The PDK used here is IHP SG13G2 with a modified .lib file: the timing, capacitance and power values were changed, while the .lef, .gds and wire RC files are unchanged. All results below are for the modified .lib, and differ from what the original PDK gives.

### config.mk
export PLATFORM = ihp-sg13g2
export DESIGN_NAME = logic_result_fifo
export DESIGN_NICKNAME = d
export VERILOG_FILES = /design/src/rtl/logic_result_fifo.sv
export SDC_FILE = /design/constraint.sdc
export NUM_CORES = 1
export LEC_CHECK = 0
export ABC_AREA = 1
export BUFFER_PORTS_ARGS = -buffer_cell sg13g2_buf_4
export CORE_MARGIN = 17
export CORE_UTILIZATION = 63
export DETAILED_ROUTE_END_ITERATION = 7
export LIB_FILES = /design/modified/sg13g2_stdcell_typ_1p20V_25C.lib
export MAX_ROUTING_LAYER = Metal4
export PLACE_DENSITY = 0.87
export SETUP_SLACK_MARGIN = 0.4
export SLEW_MARGIN = 40
export SYNTH_ARGS = -nofsm -noshare
export SYNTH_HDL_FRONTEND = slang
export SYNTH_SLANG_ARGS = --single-unit
### constraint.sdc
create_clock -name clk -period 1.4 [get_ports clk]
set_input_delay 0.28 -clock clk [delete_from_list [all_inputs] [get_ports clk]]
set_output_delay 0.28 -clock clk [all_outputs]
set_load 0.01 [all_outputs]
### src/rtl/logic_result_fifo.sv
// logic_result_fifo
// Result buffer behind the 8-bit logic unit. Captures {opcode, result} on a
// strobe, holds up to DEPTH entries and hands them out with valid/ready.
// Strobes while the unit flags an unsupported opcode are counted as errors;
// pushes lost to a full buffer are counted as drops. Both counters saturate.
module logic_result_fifo #(
  parameter int DEPTH = 4,
  parameter int CNT_W = 8
) (
  input  logic                     clk,
  input  logic                     rst_n,
  input  logic                     clr,
  input  logic [1:8]               in_data,
  input  logic                     in_valid,
  input  logic [1:3]               in_select,
  input  logic                     in_strobe,
  output logic [1:8]               out_data,
  output logic [1:3]               out_sel,
  output logic                     out_valid,
  input  logic                     out_ready,
  output logic                     full,
  output logic                     empty,
  output logic [$clog2(DEPTH):0]   count,
  output logic [CNT_W-1:0]         drop_cnt,
  output logic [CNT_W-1:0]         err_cnt
);

  localparam int PTR_W = $clog2(DEPTH);
  localparam int OCC_W = PTR_W + 1;
  localparam int ENT_W = 11;
  localparam logic [OCC_W-1:0] LP_DEPTH   = OCC_W'(DEPTH);
  localparam logic [CNT_W-1:0] LP_CNT_MAX = {CNT_W{1'b1}};

  // Storage and state registers
  logic [ENT_W-1:0] r_mem [DEPTH];
  logic [PTR_W-1:0] r_wr_ptr;
  logic [PTR_W-1:0] r_rd_ptr;
  logic [OCC_W-1:0] r_count;
  logic             r_full;
  logic             r_empty;
  logic [CNT_W-1:0] r_drop_cnt;
  logic [CNT_W-1:0] r_err_cnt;

  // Event decode and next-state values
  logic             w_pop;
  logic             w_push_req;
  logic             w_push;
  logic             w_drop;
  logic             w_err;
  logic [PTR_W-1:0] w_wr_ptr_nxt;
  logic [PTR_W-1:0] w_rd_ptr_nxt;
  logic [OCC_W-1:0] w_count_nxt;
  logic [CNT_W-1:0] w_drop_nxt;
  logic [CNT_W-1:0] w_err_nxt;
  logic [ENT_W-1:0] w_head;

  // Decode push/pop/drop/error events from the current registered state
  always_comb begin
    w_pop      = ~r_empty & out_ready;
    w_push_req = in_strobe & in_valid;
    // A full buffer still accepts a push when the head leaves in the same cycle
    w_push     = w_push_req & (~r_full | w_pop);
    w_drop     = w_push_req & r_full & ~w_pop;
    w_err      = in_strobe & ~in_valid;
  end

  // Next-state for pointers, occupancy and saturating counters; clr wins
  always_comb begin
    w_wr_ptr_nxt = r_wr_ptr;
    w_rd_ptr_nxt = r_rd_ptr;
    w_count_nxt  = r_count;
    w_drop_nxt   = r_drop_cnt;
    w_err_nxt    = r_err_cnt;
    if (clr) begin
      w_wr_ptr_nxt = '0;
      w_rd_ptr_nxt = '0;
      w_count_nxt  = '0;
      w_drop_nxt   = '0;
      w_err_nxt    = '0;
    end else begin
      if (w_push) begin
        w_wr_ptr_nxt = r_wr_ptr + PTR_W'(1);
      end else begin
        w_wr_ptr_nxt = r_wr_ptr;
      end
      if (w_pop) begin
        w_rd_ptr_nxt = r_rd_ptr + PTR_W'(1);
      end else begin
        w_rd_ptr_nxt = r_rd_ptr;
      end
      case ({w_push, w_pop})
        2'b10:   w_count_nxt = r_count + OCC_W'(1);
        2'b01:   w_count_nxt = r_count - OCC_W'(1);
        default: w_count_nxt = r_count;
      endcase
      if (w_drop && (r_drop_cnt != LP_CNT_MAX)) begin
        w_drop_nxt = r_drop_cnt + CNT_W'(1);
      end else begin
        w_drop_nxt = r_drop_cnt;
      end
      if (w_err && (r_err_cnt != LP_CNT_MAX)) begin
        w_err_nxt = r_err_cnt + CNT_W'(1);
      end else begin
        w_err_nxt = r_err_cnt;
      end
    end
  end

  // Control and status registers; full/empty are precomputed from next count
  always_ff @(posedge clk or negedge rst_n) begin
    if (!rst_n) begin
      r_wr_ptr   <= '0;
      r_rd_ptr   <= '0;
      r_count    <= '0;
      r_full     <= 1'b0;
      r_empty    <= 1'b1;
      r_drop_cnt <= '0;
      r_err_cnt  <= '0;
    end else begin
      r_wr_ptr   <= w_wr_ptr_nxt;
      r_rd_ptr   <= w_rd_ptr_nxt;
      r_count    <= w_count_nxt;
      r_full     <= (w_count_nxt == LP_DEPTH);
      r_empty    <= (w_count_nxt == OCC_W'(0));
      r_drop_cnt <= w_drop_nxt;
      r_err_cnt  <= w_err_nxt;
    end
  end

  // Entry storage; when full with a pop, the write lands on the outgoing head
  always_ff @(posedge clk or negedge rst_n) begin
    if (!rst_n) begin
      for (int i = 0; i < DEPTH; i++) begin
        r_mem[i] <= '0;
      end
    end else if (w_push && !clr) begin
      r_mem[r_wr_ptr] <= {in_select, in_data};
    end else begin
      r_mem[r_wr_ptr] <= r_mem[r_wr_ptr];
    end
  end

  // Head presentation from registers only, masked to zero while empty
  always_comb begin
    w_head = r_mem[r_rd_ptr];
    if (r_empty) begin
      out_data = 8'h00;
      out_sel  = 3'b000;
    end else begin
      out_data = w_head[7:0];
      out_sel  = w_head[10:8];
    end
    out_valid = ~r_empty;
    full      = r_full;
    empty     = r_empty;
    count     = r_count;
    drop_cnt  = r_drop_cnt;
    err_cnt   = r_err_cnt;
  end

endmodule

### ihp-sg13g2_excerpts/config.mk
# Excerpt of ihp-sg13g2/config.mk
# A value set with ?= is a default, which the design's own settings replace.
export DONT_USE_CELLS += \
sg13g2_lgcp_1 \
sg13g2_sighold \
sg13g2_slgcp_1 \
sg13g2_dfrbp_2
export IO_PLACER_V ?= Metal2
export IO_PLACER_H ?= Metal3
export MIN_ROUTING_LAYER    ?= Metal2
export MAX_ROUTING_LAYER    ?= Metal5
### ihp-sg13g2_excerpts/tech.lef
# Excerpt of ihp-sg13g2/lef/sg13g2_tech.lef
LAYER Metal2
  TYPE ROUTING ;
  DIRECTION VERTICAL ;
  PITCH 0.48 ;
  WIDTH 0.20 ;
END Metal2
LAYER Metal3
  TYPE ROUTING ;
  DIRECTION HORIZONTAL ;
  PITCH 0.42 ;
  WIDTH 0.20 ;
END Metal3
LAYER Metal4
  TYPE ROUTING ;
  DIRECTION VERTICAL ;
  PITCH 0.48 ;
  WIDTH 0.20 ;
END Metal4
LAYER Metal5
  TYPE ROUTING ;
  DIRECTION HORIZONTAL ;
  PITCH 0.42 ;
  WIDTH 0.20 ;
END Metal5
# Excerpt of ihp-sg13g2/lef/sg13g2_stdcell.lef
SITE CoreSite
  CLASS CORE ;
  SIZE 0.48 BY 3.78 ;
END CoreSite
### ihp-sg13g2_excerpts/setRC.tcl
# Excerpt of ihp-sg13g2/setRC.tcl
# kohm/um and pF/um, for estimates until the routed wires are extracted.
set_layer_rc -layer Metal2 -resistance 2.53519E-03 -capacitance 1.69121E-04
set_layer_rc -layer Metal3 -resistance 1.54329E-03 -capacitance 1.82832E-04
set_layer_rc -layer Metal4 -resistance 6.31424E-04 -capacitance 1.66454E-04
set_layer_rc -layer Metal5 -resistance 6.84051E-04 -capacitance 8.57431E-05
set_wire_rc -signal -resistance 2.07259E-03 -capacitance 1.73072E-04
set_wire_rc -clock -resistance 2.48603E-03 -capacitance 1.44812E-04
### ihp-sg13g2_excerpts/modified/cells.lib
/* modified .lib (not the original values) */
/* An excerpt, not the whole library; the values are the modified ones that the flow read. It holds,
   for a selection of cell families, the type with the most instances after synthesis of the first
   run. Some cells of the worst setup path after synthesis of the first run are included. Some of
   that path's arcs have their delay table, with only the index points near the path's slews and
   loads. Of an arc's conditions, only those that set its delay on the path are kept. Further tables
   are examples, with their first few index points only. Other cells, attributes and tables are
   omitted. */
/* /design/modified/sg13g2_stdcell_typ_1p20V_25C.lib (modified) */
library (sg13g2_stdcell_typ_1p20V_25C) {
  delay_model : table_lookup;
  capacitive_load_unit (1,pf);
  leakage_power_unit : "1pW";
  time_unit : "1ns";
  voltage_unit : "1V";
  nom_voltage : 1.2;
  power_lut_template (POWER_7x7ds1) {
    variable_1 : input_transition_time;
    variable_2 : total_output_net_capacitance;
  }
  lu_table_template (TIMING_DELAY_7x7ds1) {
    variable_1 : input_net_transition;
    variable_2 : total_output_net_capacitance;
  }
  power_lut_template (passive_POWER_7x1ds1) {
    variable_1 : input_transition_time;
  }
  cell (sg13g2_a21oi_1) {
    area : 9.072;
    cell_leakage_power : 155.689;
    pin (Y) {
      direction : "output";
      function : "!((A1*A2)+B1)";
      timing () {
        related_pin : "A1";
        timing_sense : negative_unate;
        timing_type : combinational;
        cell_rise (TIMING_DELAY_7x7ds1) {
          index_1 ("0.0186, 0.0966");
          index_2 ("0.001, 0.0234, 0.039");
          values ( \
            "0.0295534, 0.112583, 0.169304", \
            "0.0457681, 0.133032, 0.19002" \
          );
        }
      }
    }
    pin (A1) {
      direction : "input";
      capacitance : 0.00319476;
      rise_capacitance : 0.00316508;
      fall_capacitance : 0.00322444;
    }
    pin (A2) {
      direction : "input";
      capacitance : 0.00323246;
      rise_capacitance : 0.00328157;
      fall_capacitance : 0.00318335;
    }
    pin (B1) {
      direction : "input";
      capacitance : 0.00305099;
      rise_capacitance : 0.00312573;
      fall_capacitance : 0.00297626;
    }
  }
  cell (sg13g2_and3_1) {
    area : 12.7008;
    cell_leakage_power : 146.662;
    pin (X) {
      direction : "output";
      function : "(A*B*C)";
      timing () {
        related_pin : "A";
        timing_sense : positive_unate;
        timing_type : combinational;
        cell_rise (TIMING_DELAY_7x7ds1) {
          index_1 ("0.0186, 0.0966, 0.174");
          index_2 ("0.001, 0.0234");
          values ( \
            "0.0782133, 0.143992", \
            "0.105879, 0.172102", \
            "0.126019, 0.193577" \
          );
        }
      }
    }
    pin (A) {
      direction : "input";
      capacitance : 0.00375287;
      rise_capacitance : 0.00374233;
      fall_capacitance : 0.00376339;
    }
    pin (B) {
      direction : "input";
      capacitance : 0.00372133;
      rise_capacitance : 0.00378366;
      fall_capacitance : 0.00365899;
    }
    pin (C) {
      direction : "input";
      capacitance : 0.00373327;
      rise_capacitance : 0.00381338;
      fall_capacitance : 0.00365316;
    }
  }
  cell (sg13g2_buf_1) {
    area : 7.2576;
    pin (X) {
      direction : "output";
      function : "A";
      timing () {
        related_pin : "A";
        timing_sense : positive_unate;
        timing_type : combinational;
        cell_rise (TIMING_DELAY_7x7ds1) {
          index_1 ("0.0186, 0.0966, 0.174");
          index_2 ("0.001, 0.0234, 0.039");
          values ( \
            "0.0342936, 0.0795673, 0.109635", \
            "0.0572523, 0.102967, 0.133084", \
            "0.0716137, 0.117838, 0.147897" \
          );
        }
      }
    }
    pin (A) {
      direction : "input";
      capacitance : 0.00224076;
      rise_capacitance : 0.0022698;
      fall_capacitance : 0.00221171;
    }
  }
  cell (sg13g2_buf_2) {
    area : 9.072;
    cell_leakage_power : 121.635;
    pin (X) {
      direction : "output";
      function : "A";
    }
    pin (A) {
      direction : "input";
      capacitance : 0.00259307;
      rise_capacitance : 0.00263637;
      fall_capacitance : 0.00254976;
    }
  }
  cell (sg13g2_dfrbpq_1) {
    area : 48.9888;
    cell_leakage_power : 479.885;
    pin (Q) {
      direction : "output";
      function : "IQ";
      timing () {
        related_pin : "CLK";
        timing_sense : non_unate;
        timing_type : rising_edge;
        cell_rise (TIMING_DELAY_7x7ds1) {
          index_1 ("0.0186, 0.0966, 0.174");
          index_2 ("0.001, 0.0234");
          values ( \
            "0.0765929, 0.108562", \
            "0.0950027, 0.127254", \
            "0.10758, 0.139772" \
          );
        }
      }
    }
    pin (CLK) {
      direction : "input";
      capacitance : 0.00415452;
      rise_capacitance : 0.00445403;
      fall_capacitance : 0.0038051;
      internal_power () {
        rise_power (passive_POWER_7x1ds1) {
          index_1 ("0.0186, 0.0966, 0.174");
          values ( \
            "0.00927931, 0.00895482, 0.008977" \
          );
        }
      }
    }
    pin (D) {
      direction : "input";
      capacitance : 0.00212943;
      rise_capacitance : 0.00211429;
      fall_capacitance : 0.00214458;
    }
    pin (RESET_B) {
      direction : "input";
      capacitance : 0.00762999;
      rise_capacitance : 0.00764488;
      fall_capacitance : 0.00761757;
    }
    ff (IQ,IQN) {
      clear : "RESET_B'";
      clocked_on : "CLK";
      next_state : "D";
    }
  }
  cell (sg13g2_inv_1) {
    area : 5.4432;
    cell_leakage_power : 47.2524;
    pin (Y) {
      direction : "output";
      function : "!(A)";
      timing () {
        related_pin : "A";
        timing_sense : negative_unate;
        timing_type : combinational;
        cell_fall (TIMING_DELAY_7x7ds1) {
          index_1 ("0.0186, 0.0966");
          index_2 ("0.001, 0.0234");
          values ( \
            "0.0111349, 0.040403", \
            "0.0222232, 0.065996" \
          );
        }
      }
      internal_power () {
        related_pin : "A";
        rise_power (POWER_7x7ds1) {
          index_1 ("0.0186, 0.0966");
          index_2 ("0.001, 0.0234, 0.039");
          values ( \
            "0.00118433, 0.00152297, 0.00151832", \
            "0.00118398, 0.00133446, 0.00139426" \
          );
        }
      }
    }
    pin (A) {
      direction : "input";
      capacitance : 0.00389973;
      rise_capacitance : 0.00397011;
      fall_capacitance : 0.00382937;
    }
  }
  cell (sg13g2_nand2_1) {
    area : 7.2576;
    cell_leakage_power : 99.9321;
    pin (Y) {
      direction : "output";
      function : "!(A*B)";
      timing () {
        related_pin : "A";
        timing_sense : negative_unate;
        timing_type : combinational;
        cell_rise (TIMING_DELAY_7x7ds1) {
          index_1 ("0.0186, 0.0966");
          index_2 ("0.001, 0.0234");
          values ( \
            "0.0124949, 0.0477732", \
            "0.0240381, 0.0712321" \
          );
        }
      }
      internal_power () {
        related_pin : "B";
        rise_power (POWER_7x7ds1) {
          index_1 ("0.0186, 0.0966, 0.174");
          index_2 ("0.001, 0.0234");
          values ( \
            "0.00170715, 0.00183627", \
            "0.00157364, 0.00171714", \
            "0.00167546, 0.00166317" \
          );
        }
      }
    }
    pin (A) {
      direction : "input";
      capacitance : 0.00346312;
      rise_capacitance : 0.00351317;
      fall_capacitance : 0.00341306;
    }
    pin (B) {
      direction : "input";
      capacitance : 0.00357374;
      rise_capacitance : 0.00371524;
      fall_capacitance : 0.00343224;
    }
  }
  cell (sg13g2_nor2b_2) {
    area : 12.7008;
    cell_leakage_power : 258.457;
    pin (Y) {
      direction : "output";
      function : "!(A+!B_N)";
      timing () {
        related_pin : "A";
        timing_sense : negative_unate;
        timing_type : combinational;
        cell_rise (TIMING_DELAY_7x7ds1) {
          index_1 ("0.0186, 0.0966");
          index_2 ("0.001, 0.0468");
          values ( \
            "0.025192, 0.136873", \
            "0.0420703, 0.165839" \
          );
        }
      }
    }
    pin (A) {
      direction : "input";
      capacitance : 0.00612538;
      rise_capacitance : 0.00629422;
      fall_capacitance : 0.00595656;
    }
    pin (B_N) {
      direction : "input";
      capacitance : 0.00289491;
      rise_capacitance : 0.00294302;
      fall_capacitance : 0.00284679;
    }
  }
  cell (sg13g2_o21ai_1) {
    area : 9.072;
    cell_leakage_power : 159.566;
    pin (Y) {
      direction : "output";
      function : "!((A1+A2)*B1)";
      timing () {
        related_pin : "B1";
        timing_sense : negative_unate;
        timing_type : combinational;
        when : "(!A1 * A2)";
        cell_fall (TIMING_DELAY_7x7ds1) {
          index_1 ("0.0186, 0.0966, 0.174");
          index_2 ("0.001, 0.0234, 0.039");
          values ( \
            "0.0213727, 0.0877947, 0.132779", \
            "0.0359231, 0.115433, 0.161095", \
            "0.0436496, 0.139061, 0.18782" \
          );
        }
      }
    }
    pin (A1) {
      direction : "input";
      capacitance : 0.00488875;
      rise_capacitance : 0.00502306;
      fall_capacitance : 0.00475443;
    }
    pin (A2) {
      direction : "input";
      capacitance : 0.00484387;
      rise_capacitance : 0.00511493;
      fall_capacitance : 0.00457281;
    }
    pin (B1) {
      direction : "input";
      capacitance : 0.00465396;
      rise_capacitance : 0.00478445;
      fall_capacitance : 0.00452348;
    }
  }
  cell (sg13g2_xnor2_1) {
    area : 14.5152;
    cell_leakage_power : 225.93;
    pin (Y) {
      direction : "output";
      function : "!(A^B)";
      timing () {
        related_pin : "A";
        timing_sense : non_unate;
        timing_type : combinational;
        cell_rise (TIMING_DELAY_7x7ds1) {
          index_1 ("0.0186, 0.0966, 0.174");
          index_2 ("0.001, 0.0234");
          values ( \
            "0.0369893, 0.126762", \
            "0.0557177, 0.148636", \
            "0.0673521, 0.16753" \
          );
        }
      }
    }
    pin (A) {
      direction : "input";
      capacitance : 0.0062964;
      rise_capacitance : 0.00633358;
      fall_capacitance : 0.00625923;
    }
    pin (B) {
      direction : "input";
      capacitance : 0.00569891;
      rise_capacitance : 0.00572276;
      fall_capacitance : 0.00567505;
    }
  }
}
# results with the modified .lib
Cells and area after synthesis of the first run, for the excerpt's cell types:

Cells by type
* nand2_1: number 148, total area 1074.1 sq um
* inv_1: number 83, total area 451.8 sq um
* dfrbpq_1: number 69, total area 3380.2 sq um
* o21ai_1: number 48, total area 435.5 sq um
* a21oi_1: number 41, total area 372.0 sq um
* buf_2: number 13, total area 117.9 sq um
* buf_1: number 11, total area 79.8 sq um
* xnor2_1: number 2, total area 29.0 sq um
* nor2b_2: number 2, total area 25.4 sq um
* and3_1: number 1, total area 12.7 sq um
* types not in the excerpt (12): number 136, total area 1359.0 sq um
* all cells: number 554, total area 7337.4 sq um

Slew, load and delay along the worst setup path after synthesis of the first run:

No wires, ideal clock.

* path kind: reg2out
* clock arrival at the launching flip-flop: 0.0000 ns

Arc by arc
* dfrbpq_1: arc CLK -> Q, transitions rise -> rise, slew at the input 0.0000 ns, fanout 1, load 0.0023 pF, arc delay 0.0740 ns
* buf_1: arc A -> X, transitions rise -> rise, slew at the input 0.0108 ns, fanout 6, load 0.0184 pF, arc delay 0.0670 ns
* inv_1: arc A -> Y, transitions rise -> fall, slew at the input 0.0576 ns, fanout 7, load 0.0227 pF, arc delay 0.0521 ns
* buf_2: arc A -> X, transitions fall -> fall, slew at the input 0.0448 ns, fanout 10, load 0.0368 pF, arc delay 0.0840 ns
* a21oi_1: arc A1 -> Y, transitions fall -> rise, slew at the input 0.0469 ns, fanout 1, load 0.0048 pF, arc delay 0.0497 ns
* o21ai_1: arc B1 -> Y, transitions rise -> fall, slew at the input 0.0469 ns, fanout 1, load 0.0032 pF, arc delay 0.0337 ns
* a21oi_1: arc A1 -> Y, transitions fall -> rise, slew at the input 0.0314 ns, fanout 1, load 0.0100 pF, arc delay 0.0658 ns

* data arrival time: 0.4264 ns
* data required time: 1.1200 ns
* setup slack: 0.6936 ns

# results with the modified .lib
==> results of run 1 <==
## layout by cell type (no fill, tap or decap), drive strengths merged
cell type | netlist | routed
nand3 | 78 | 78
a21o | 1 | 1
nor2b | 2 | 2
buf | 28 | 111
o21ai | 48 | 48
xnor2 | 2 | 2
nand2 | 152 | 152
nand4 | 11 | 11
nand2b | 19 | 19
a21oi | 41 | 41
inv | 84 | 95
dfrbpq | 69 | 69
and3 | 1 | 1
nand3b | 13 | 13
nor2 | 3 | 3
xor2 | 2 | 2
## layout make-up
type / count / share of cell area [%]
Sequential cell: 69 / 39.3
Multi-Input combinational cell: 373 / 37.5
Timing Repair Buffer: 94 / 12.6
Inverter: 84 / 5.41
Clock buffer: 17 / 4.55
Clock inverter: 11 / 0.695
## critical path: stages, from the launching register on
cell      delay, ps
dfrbpq_2        110
inv_4            30
buf_4            60
buf_4            60
a21oi_1          50
o21ai_1          40
a21oi_1          50
buf_4            70
## layer usage
layer   track usage (%)  up-vias  share of wire, %
Metal5                -        -                 0
Metal4            0.116        0               5.9
Metal3             16.2      179                44
Metal2             26.7     1774                50
Metal1                -     2018                 -
## metrics by stage
stage / power [uW] / std cells
finish: 6130 / 648
global route: 6470 / 648
CTS: 6120 / 647
detailed placement: 4700 / 619
global placement: 4640 / 619
floorplan: 4160 / 554
## registers in the layout (all words and copies together) (netlist names)
signal	flops
r_mem	44
drop_cnt	8
err_cnt	8
count	3
r_rd_ptr	2
r_wr_ptr	2
empty	1
full	1
## timing repair
action | 4_1_cts | 5_1_grt
setup buffers | 0 | 1
resized for setup | 11 | 9
endpoints found under the setup margin | 11 | 11
endpoints found under the hold margin | 0 | 0
hold buffers | 0 | 0
## final timing paths
kind | start | to | slack [ps] | cells past startpoint
min in group asynchronous | rst_n | r_mem[30] | 180 | 1
worst min-delay path | r_mem[24] | r_mem[24] | 150 | 2
worst max register to register | empty | r_mem[32] | 560 | 8
worst max-delay path | r_rd_ptr[0] | out_sel[2] | 430 | 7
worst min register to register | r_mem[24] | r_mem[24] | 150 | 2
max in group asynchronous | rst_n | r_mem[27] | 820 | 3
## cell families after synthesis
group           after synthesis  share of synthesized area, %
compound gates               90                          11.2
xor+xnor                      4                         0.791
buf+inv                     112                          9.99
flops                        69                          46.1
simple gates                279                          32.0
## power breakdown
group / total [uW] / internal, uW / switching (uW)
combinational: 1460 / 521 / 940
sequential: 3290 / 2950 / 336
clock: 1380 / 711 / 671
==> impl_metrics.tcl, run 1 <==
set metrics [dict create \
    layout_setup_ws_ps 430 \
    htreeDepth 4 \
    num_rows 28 \
    dr.pass1.iters 5 \
    fp.coreArea_um2 11400 \
    final.period_utilization_pct 69.3 \
    final_cell_area_um2 8620 \
    post-place-ws_ps 367 \
    outcome "finished, violations left" \
    gp_congestion 0.607 \
    finClkSkew_ps 9.69 \
    synth_top_area_share_pct 46.1 \
    port_buffers 49 \
    grt_pass1_vias 3902 \
    grt_pass1_wl_um 24100 \
    drc_errors 0 \
    seqCellArea_um2 3380 \
    critPathArrivalTime_ps 690 \
    netlist-cell-type-count 22 \
    synth_area_leader_cell "dfrbpq_1" \
    min_path_type "flop to flop" \
    dp_hpwl_um 11000 \
    maxSlewViolCount 0 \
    cts_root_buf "buf_4" \
    routedLengthmetal2_um 7280 \
    start_kind "flop" \
    setup_viol 0 \
    dieArea_um2 20100 \
    min_period_ps 970 \
    fin_setup_tns_ps 0 \
    fmax_mhz 1030 \
    slew_headroom_pct 91.2 \
    fin_util_pct 75.7 \
    grt_max_degree 17 \
    die_x_um 142 \
    io-pin-count 50 \
    cts_tree "built" \
    seq_area_frac_synth_pct 46.1 \
    grt_usage_pct 14.5 \
    layout-drive-gt1-share_pct 13.4 \
    cts_buffer_depth 2 \
    fp.dieH_um 142 \
    ys_ff_latch 69 \
    netlist_top_cells_count "nand2_1, inv_1, nand3_1" \
    holdWs_ps 146 \
    worstMarginPinSlew_ps 221 \
    worst_ep_required_time_ps 1120 \
    grt_overflow 0 \
    area_growth_pct 17.4 \
    cts_made_buffers 17 \
    synthCells 554 \
    cap_violations 0 \
    syn_area_per_cell_um2 13.2 \
    yosysWarnings 1 \
    syn_nets 571 \
    drtAntennaViolNets 0 \
    nets 656 \
    cts.clk_slew.worst_paths_ps 20 \
    wl_metal3_um 6430 \
    n_fill_cell 512 \
    cts.sinks 69 \
    routed_via_density 6.13 \
    synthFlopType "dfrbpq_1" \
    placed_cell_area_um2 8090 \
    power_density_nw_per_um2 712 \
    drtIter0Drc 276 \
    post-synth-top-count-cell "nand2_1" \
    criticalPathCategory "flop to output port" \
    post_drt_wl_per_cell_um 22.5 \
    drv_fanout 1 \
    rsz0062_at_grt "true" \
    metal4_length_um 865 \
    routed_wirelength_um 14600 \
    irDropWorstVdd_v 0.00813 \
    leakagePower_uw 0.182 \
    vias 3971 \
    clk_latency_ps 220 \
    violations "fanout limit" \
    endpoint_kind "output port" \
    diodes 0 \
    netlist_area_um2 7340 \
    multi_input_area_um2 3230 \
    worstPathMaxFanout 7 \
    hold_viol 0 \
    yosys-top-cells-area "dfrbpq_1, nand2_1, nand3_1" \
    tap_cells 0 \
    antenna_found_initial 0 \
    initial_core_util_pct 64.5 \
]
(Power assumes the default switching activity.)
==> run 2: changes to the inputs <==
--- a/config.mk
+++ b/config.mk
@@ -5,14 +5,14 @@
 export SDC_FILE = /design/constraint.sdc
 export NUM_CORES = 1
 export LEC_CHECK = 0
-export ABC_AREA = 1
+export ABC_AREA = 0
 export BUFFER_PORTS_ARGS = -buffer_cell sg13g2_buf_4
 export CORE_MARGIN = 17
-export CORE_UTILIZATION = 63
+export CORE_UTILIZATION = 51
 export DETAILED_ROUTE_END_ITERATION = 7
 export LIB_FILES = /design/modified/sg13g2_stdcell_typ_1p20V_25C.lib
 export MAX_ROUTING_LAYER = Metal4
-export PLACE_DENSITY = 0.87
+export PLACE_DENSITY = 0.77
 export SETUP_SLACK_MARGIN = 0.4
 export SLEW_MARGIN = 40
 export SYNTH_ARGS = -nofsm -noshare
==> constraint.sdc (replaced) <==
create_clock -name clk -period 0.85 [get_ports clk]
set_input_delay 0.17 -clock clk [delete_from_list [all_inputs] [get_ports clk]]
set_output_delay 0.17 -clock clk [all_outputs]
set_load 0.01 [all_outputs]
# results with the modified .lib
==> run 2 against run 1 <==
Compared with the run above:
- the run ends with fanout limit, setup timing unresolved
- combinational power fell by 22%
- final cell count fell by 31%
- power rose by 29%
- routed wire length fell by 13%
- first-iteration DRC count fell by 38%
- via count fell by 30%
- core utilization rose by 0.76 points
- clock power rose by 73%
- sequential power rose by 33%
- sequential cell count did not move
- critical path type unchanged
- critical endpoint is now out_data[8]
- largest power group unchanged
==> impl_metrics.tcl, run 2 <==
set metrics [dict create \
    fmax_mhz 1120 \
    leakagePower_uw 0.196 \
    outcome "finished, violations left" \
    fin_setup_tns_ps -315 \
    ys_ff_latch 69 \
    endpoint_kind "output port" \
    final.period_utilization_pct 105 \
    num_rows 28 \
    pwr-share-comb_pct 14.4 \
    min_path_type "primary input to flop" \
    diodes 0 \
    htreeDepth 4 \
    seq_power_share_pct 55.4 \
    drc_errors 0 \
    fp.dieH_um 143 \
    final_cell_area_um2 8820 \
    irDropWorstVdd_v 0.0214 \
    grt_overflow 0 \
    crit_family "multiplexers" \
    r2r-start "empty" \
    cp_cell_sequence "buf_1 -> mux4_1 -> and2_1 -> buf_4" \
    die_x_um 143 \
    hold_viol 0 \
    crit_end "out_data[8]" \
    yosysWarnings 1 \
    post-place-ws_ps -30.6 \
    largest_register_ffs 44 \
    dr.pass1.iters 4 \
    finClkSkew_ps 3.29 \
    clk_latency_ps 220 \
    post_drt_wl_per_cell_um 28.5 \
    worstMarginPinSlew_ps 216 \
    netlist_top_cells_count "dfrbpq_1, mux2_1, nor2_1" \
    routed_via_density 6.22 \
    min_period_ps 894 \
    cp_num_buf_inv 2 \
    netlist_area_um2 6110 \
    cp-startpoint "r_rd_ptr[0]" \
    grt_usage_pct 12.1 \
    area_growth_pct 44.4 \
    maxSlewViolCount 0 \
    cap_violations 0 \
    fp.coreArea_um2 11500 \
    setup_viol 10 \
    rr_worst_depth 7 \
    synthCells 280 \
    placed_cell_area_um2 7140 \
    cts.clk_slew.worst_paths_ps 20 \
    initial_core_util_pct 53.0 \
    routed_wirelength_um 12700 \
    p_int_uw 6090 \
    port_buffers 49 \
    grt_pass1_vias 2898 \
    synth_top_area_share_pct 55.3 \
    syn_area_per_cell_um2 21.8 \
    nets 450 \
    slew_headroom_pct 91.4 \
    layout_setup_ws_ps -43.8 \
    holdWs_ps 69.9 \
    grt_pass1_wl_um 19500 \
    seq_area_frac_synth_pct 55.3 \
    layout-drive-gt1-share_pct 41.7 \
    final_common_cell "buf_8" \
    violations "fanout limit, setup timing" \
    post-synth-top-count-cell "dfrbpq_1" \
    worstPathMaxFanout 5 \
    dp_hpwl_um 7870 \
    rrSetupSlack_ps 90 \
    slowest_delay_ps 200 \
    tap_cells 0 \
    power_density_nw_per_um2 897 \
    regMostFlops "r_mem" \
    start_kind "flop" \
    final_cell_mix "buf_8, buf_1, mux2_1, dfrbpq_1, buf_4" \
    worst-path-stages 4 \
    switching_share_pct 23.0 \
    synthFlopType "dfrbpq_1" \
    p_clk_share_pct 30.2 \
    cts_buffer_depth 2 \
    cts.sinks 69 \
    cts_made_buffers 17 \
    drtAntennaViolNets 0 \
    worst_ep_required_time_ps 680 \
    p_switching_uw 1820 \
    cts_tree "built" \
    drv_fanout 1 \
    grt_max_degree 17 \
    hold_path_depth 2 \
    critPathArrivalTime_ps 720 \
    antenna_found_initial 0 \
    yosys-top-cells-area "dfrbpq_1, mux2_1, mux4_1" \
    fin_util_pct 76.5 \
    gp_congestion 0.605 \
    criticalPathCategory "flop to output port" \
    crit_slowest_cell "mux4_1" \
    syn_nets 297 \
    r2r-end "drop_cnt[6]" \
    cts_hold_buf 0 \
    netlist-cell-type-count 28 \
    dieArea_um2 20600 \
    drtIter0Drc 170 \
    synth_area_leader_cell "dfrbpq_1" \
    vias 2772 \
    rsz0062_at_grt "true" \
    cts_root_buf "buf_4" \
    io-pin-count 50 \
]
## run 2: area by class of cell
cell class	instances	area, um2
multi-input combinational	186	2730
sequential	69	3420
clock buffer	21	421
clock inverter	11	59.9
inverter	11	63.5
fill	422	2710
timing repair buffer	148	2120
## run 2: through the flow
stage	total power [uW]	std cells
3_3_place_gp	5280	365
5_1_grt	8210	446
3_5_place_dp	5310	365
4_1_cts	7850	431
6_report	7910	446
2_1_floorplan	4950	280
## run 2: power by group through the flow
| stage | registers [uW] | logic [uW] | clock network (uW) |
|---|---|---|---|
| 6_report | 4380 | 1140 | 2390 |
| 3_3_place_gp | 4390 | 894 | 0 |
| 2_1_floorplan | 4340 | 609 | 0 |
| 3_5_place_dp | 4400 | 908 | 0 |
| 5_1_grt | 4410 | 1230 | 2560 |
| 4_1_cts | 4380 | 1080 | 2390 |
## run 2: how the worst min path moves through the flow
stage	from	end	slack, ps
after global placement	err_cnt[0]	err_cnt[0]	160
after global routing	clr	r_rd_ptr[1]	60
after CTS	clr	r_rd_ptr[1]	60
final	clr	r_rd_ptr[1]	70
after detailed placement	err_cnt[0]	err_cnt[0]	160
after floorplan	err_cnt[4]	err_cnt[4]	160
## run 2: worst register-to-register path, stage by stage, from the launching register on
cell	delay, ps
dfrbpq_2	90
and2_2	80
buf_8	50
buf_16	50
nor4_2	120
buf_2	90
nand4_1	80
mux2_1	150
## run 2: logic make-up after synthesis
| kind of cell | after synthesis | synth area share [%] |
|---|---|---|
| AOI/OAI and AO/OA | 23 | 3.51 |
| xor gates and xnor gates | 3 | 0.713 |
| buffers and inverters | 25 | 3.57 |
| DFF | 69 | 55.3 |
| muxes | 59 | 21.1 |
| and+or+nand+nor | 101 | 15.7 |
## run 2: per-layer routing
layer	track usage (%)	vias to the layer above	routed length, um	part of all wire (%)
Metal1	-	1381	-	-
Metal2	22.2	1305	6720	53
Metal3	13.3	86	5410	43
Metal4	0.477	0	583	4.6
Metal5	-	-	0	0
## run 2: repair_timing
action                                  in CTS  in global routing
gates resized for setup                    112                 16
endpoints found under the setup margin     100                102
setup buffers                               34                 15
pin swaps                                   26                 20
==> run 3: changes to the inputs <==
--- a/config.mk
+++ b/config.mk
@@ -11,7 +11,6 @@
 export CORE_UTILIZATION = 51
 export DETAILED_ROUTE_END_ITERATION = 7
 export LIB_FILES = /design/modified/sg13g2_stdcell_typ_1p20V_25C.lib
-export MAX_ROUTING_LAYER = Metal4
 export PLACE_DENSITY = 0.77
 export SETUP_SLACK_MARGIN = 0.4
 export SLEW_MARGIN = 40
# results with the modified .lib
==> run 3 against run 2 <==
Compared with the run above:
- critical path depth unchanged
- clock skew increased by 1.3 ps
- largest power group unchanged
- clock-buffer cell count unchanged
- final cell count decreased by 0.22%
- hold slack got worse by 1.2 ps
- sequential power about the same
- sequential share of layout area about the same
- power about the same
- the run still ends with fanout limit, setup timing unresolved
- non-clock buffer count decreased by 1
- setup slack got worse by 4.7 ps
==> impl_metrics.tcl, run 3 (synthesis results as in run 2) <==
set metrics [dict create \
    drtIter0Drc 174 \
    min_path_type "primary input to flop" \
    io-pin-count 50 \
    dieArea_um2 20600 \
    fp.coreArea_um2 11500 \
    holdWs_ps 68.7 \
    diodes 0 \
    crit_family "multiplexers" \
    grt_pass1_wl_um 19500 \
    final.period_utilization_pct 106 \
    maxSlewViolCount 0 \
    criticalPathCategory "flop to output port" \
    rrSetupSlack_ps 80 \
    final_cell_mix "buf_8, buf_1, mux2_1, dfrbpq_1, buf_4" \
    final_cell_area_um2 8810 \
    initial_core_util_pct 53.0 \
    violations "fanout limit, setup timing" \
    leakagePower_uw 0.196 \
    crit_slowest_cell "mux4_1" \
    htreeDepth 4 \
    fp.dieH_um 143 \
    layout_setup_ws_ps -48.4 \
    routed_wirelength_um 12700 \
    n_fill_cell 423 \
    grt_usage_pct 8.72 \
    min_period_ps 898 \
    num_rows 28 \
    dp.cells 365 \
    cts_root_buf "buf_4" \
    critPathArrivalTime_ps 730 \
    drv_fanout 1 \
    dp_hpwl_um 7870 \
    area_growth_pct 44.3 \
    worst_ep_required_time_ps 680 \
    fin_setup_tns_ps -335 \
    fmax_mhz 1110 \
    post_drt_wl_per_cell_um 28.5 \
    port_buffers 49 \
    endpoint_kind "output port" \
    cts_tree "built" \
    finClkSkew_ps 4.55 \
    regMostFlops "r_mem" \
    cts_made_buffers 17 \
    largest_register_ffs 44 \
    die_x_um 143 \
    antenna_found_initial 0 \
    cp_cell_sequence "buf_1 -> mux4_1 -> and2_1 -> buf_4" \
    cts_buffer_depth 2 \
    irDropWorstVdd_v 0.0213 \
    rsz0062_at_grt "true" \
    dr.pass1.iters 4 \
    grt_overflow 0 \
    wl_metal3_um 5340 \
    power_density_nw_per_um2 898 \
    drc_errors 0 \
    tap_cells 0 \
    layoutNonFillerInstCount 445 \
    start_kind "flop" \
    slew_headroom_pct 91.4 \
    routed_via_density 6.16 \
    grt_pass1_vias 2893 \
    metal4_length_um 508 \
    cts.clk_slew.worst_paths_ps 20 \
    placed_cell_area_um2 7140 \
    routedLengthmetal2_um 6850 \
    outcome "finished, violations left" \
    cap_violations 0 \
    drtAntennaViolNets 0 \
    nets 449 \
    vias 2739 \
    fin_total_pwr_uw 7910 \
    cp_num_buf_inv 2 \
    worstPathMaxFanout 5 \
    worstMarginPinSlew_ps 217 \
    layout-drive-gt1-share_pct 41.8 \
    slowest_delay_ps 200 \
    setup_viol 10 \
    grt_max_degree 17 \
    hold_viol 0 \
    final_common_cell "buf_8" \
    clk_latency_ps 220 \
    cts_hold_buf 0 \
    gp_congestion 0.489 \
    cts.sinks 69 \
]
==> run 3: cell count changes in the layout (fill, tap and decap cells not counted), sizes merged <==
| cell | before | now |
|---|---|---|
| buf | 169 | 168 |
==> run 3: final timing paths <==
| kind | start | endpoint | cells past startpoint |
|---|---|---|---|
| setup / recovery | r_rd_ptr[0] | out_data[8] | 4 |
| hold / removal | clr | r_rd_ptr[1] | 2 |
| setup reg to reg | empty | drop_cnt[6] | 7 |
| hold reg to reg | drop_cnt[1] | drop_cnt[1] | 2 |
| max in group asynchronous | rst_n | r_wr_ptr[0] | 3 |
| min in group asynchronous | rst_n | drop_cnt[4] | 2 |
==> run 3: layer usage <==
metal | global-route usage (%) | part of all wire [%] | up-vias
Metal5 | 0 | 0 | -
Metal4 | 0.454 | 4.0 | 2
Metal3 | 13.5 | 42 | 75
Metal2 | 21.9 | 54 | 1283
Metal1 | - | - | 1379
==> run 3: worst register-to-register path, stage by stage, from the launching register on <==
cell and delay [ps]:
dfrbpq_2 90, and2_2 80, buf_8 50, buf_16 50, nor4_2 130, buf_2 90
nand4_1 80, mux2_1 150
==> run 3: final cells by class <==
type	instances	area [um2]	area share [%]
clock buffers	21	421	4.78
flip-flops and latches	69	3420	38.8
clock inverters	11	59.9	0.679
repair buffers	147	2110	24.0
multi-input cells	186	2730	31.0
inverters	11	63.5	0.721
==> run 3: repair_timing <==
| item | CTS | global route |
|---|---|---|
| pin swaps | 26 | 17 |
| gates resized for setup | 112 | 16 |
| endpoints found under the setup margin | 100 | 102 |
| setup buffers | 34 | 14 |
==> run 3: metrics by stage <==
stage | util, % | setup WS (ps)
6_report | 76.4 | -48.4
2_1_floorplan | - | -46.3
4_1_cts | 74.4 | -66.4
5_1_grt | 76.4 | -97.9
3_5_place_dp | 61.9 | -30.6
3_3_place_gp | 61.9 | -3.62
==> run 3: where the power goes <==
group          switching, uW  internal (uW)
clock                   1180           1220
sequential               182           4200
combinational            461            676
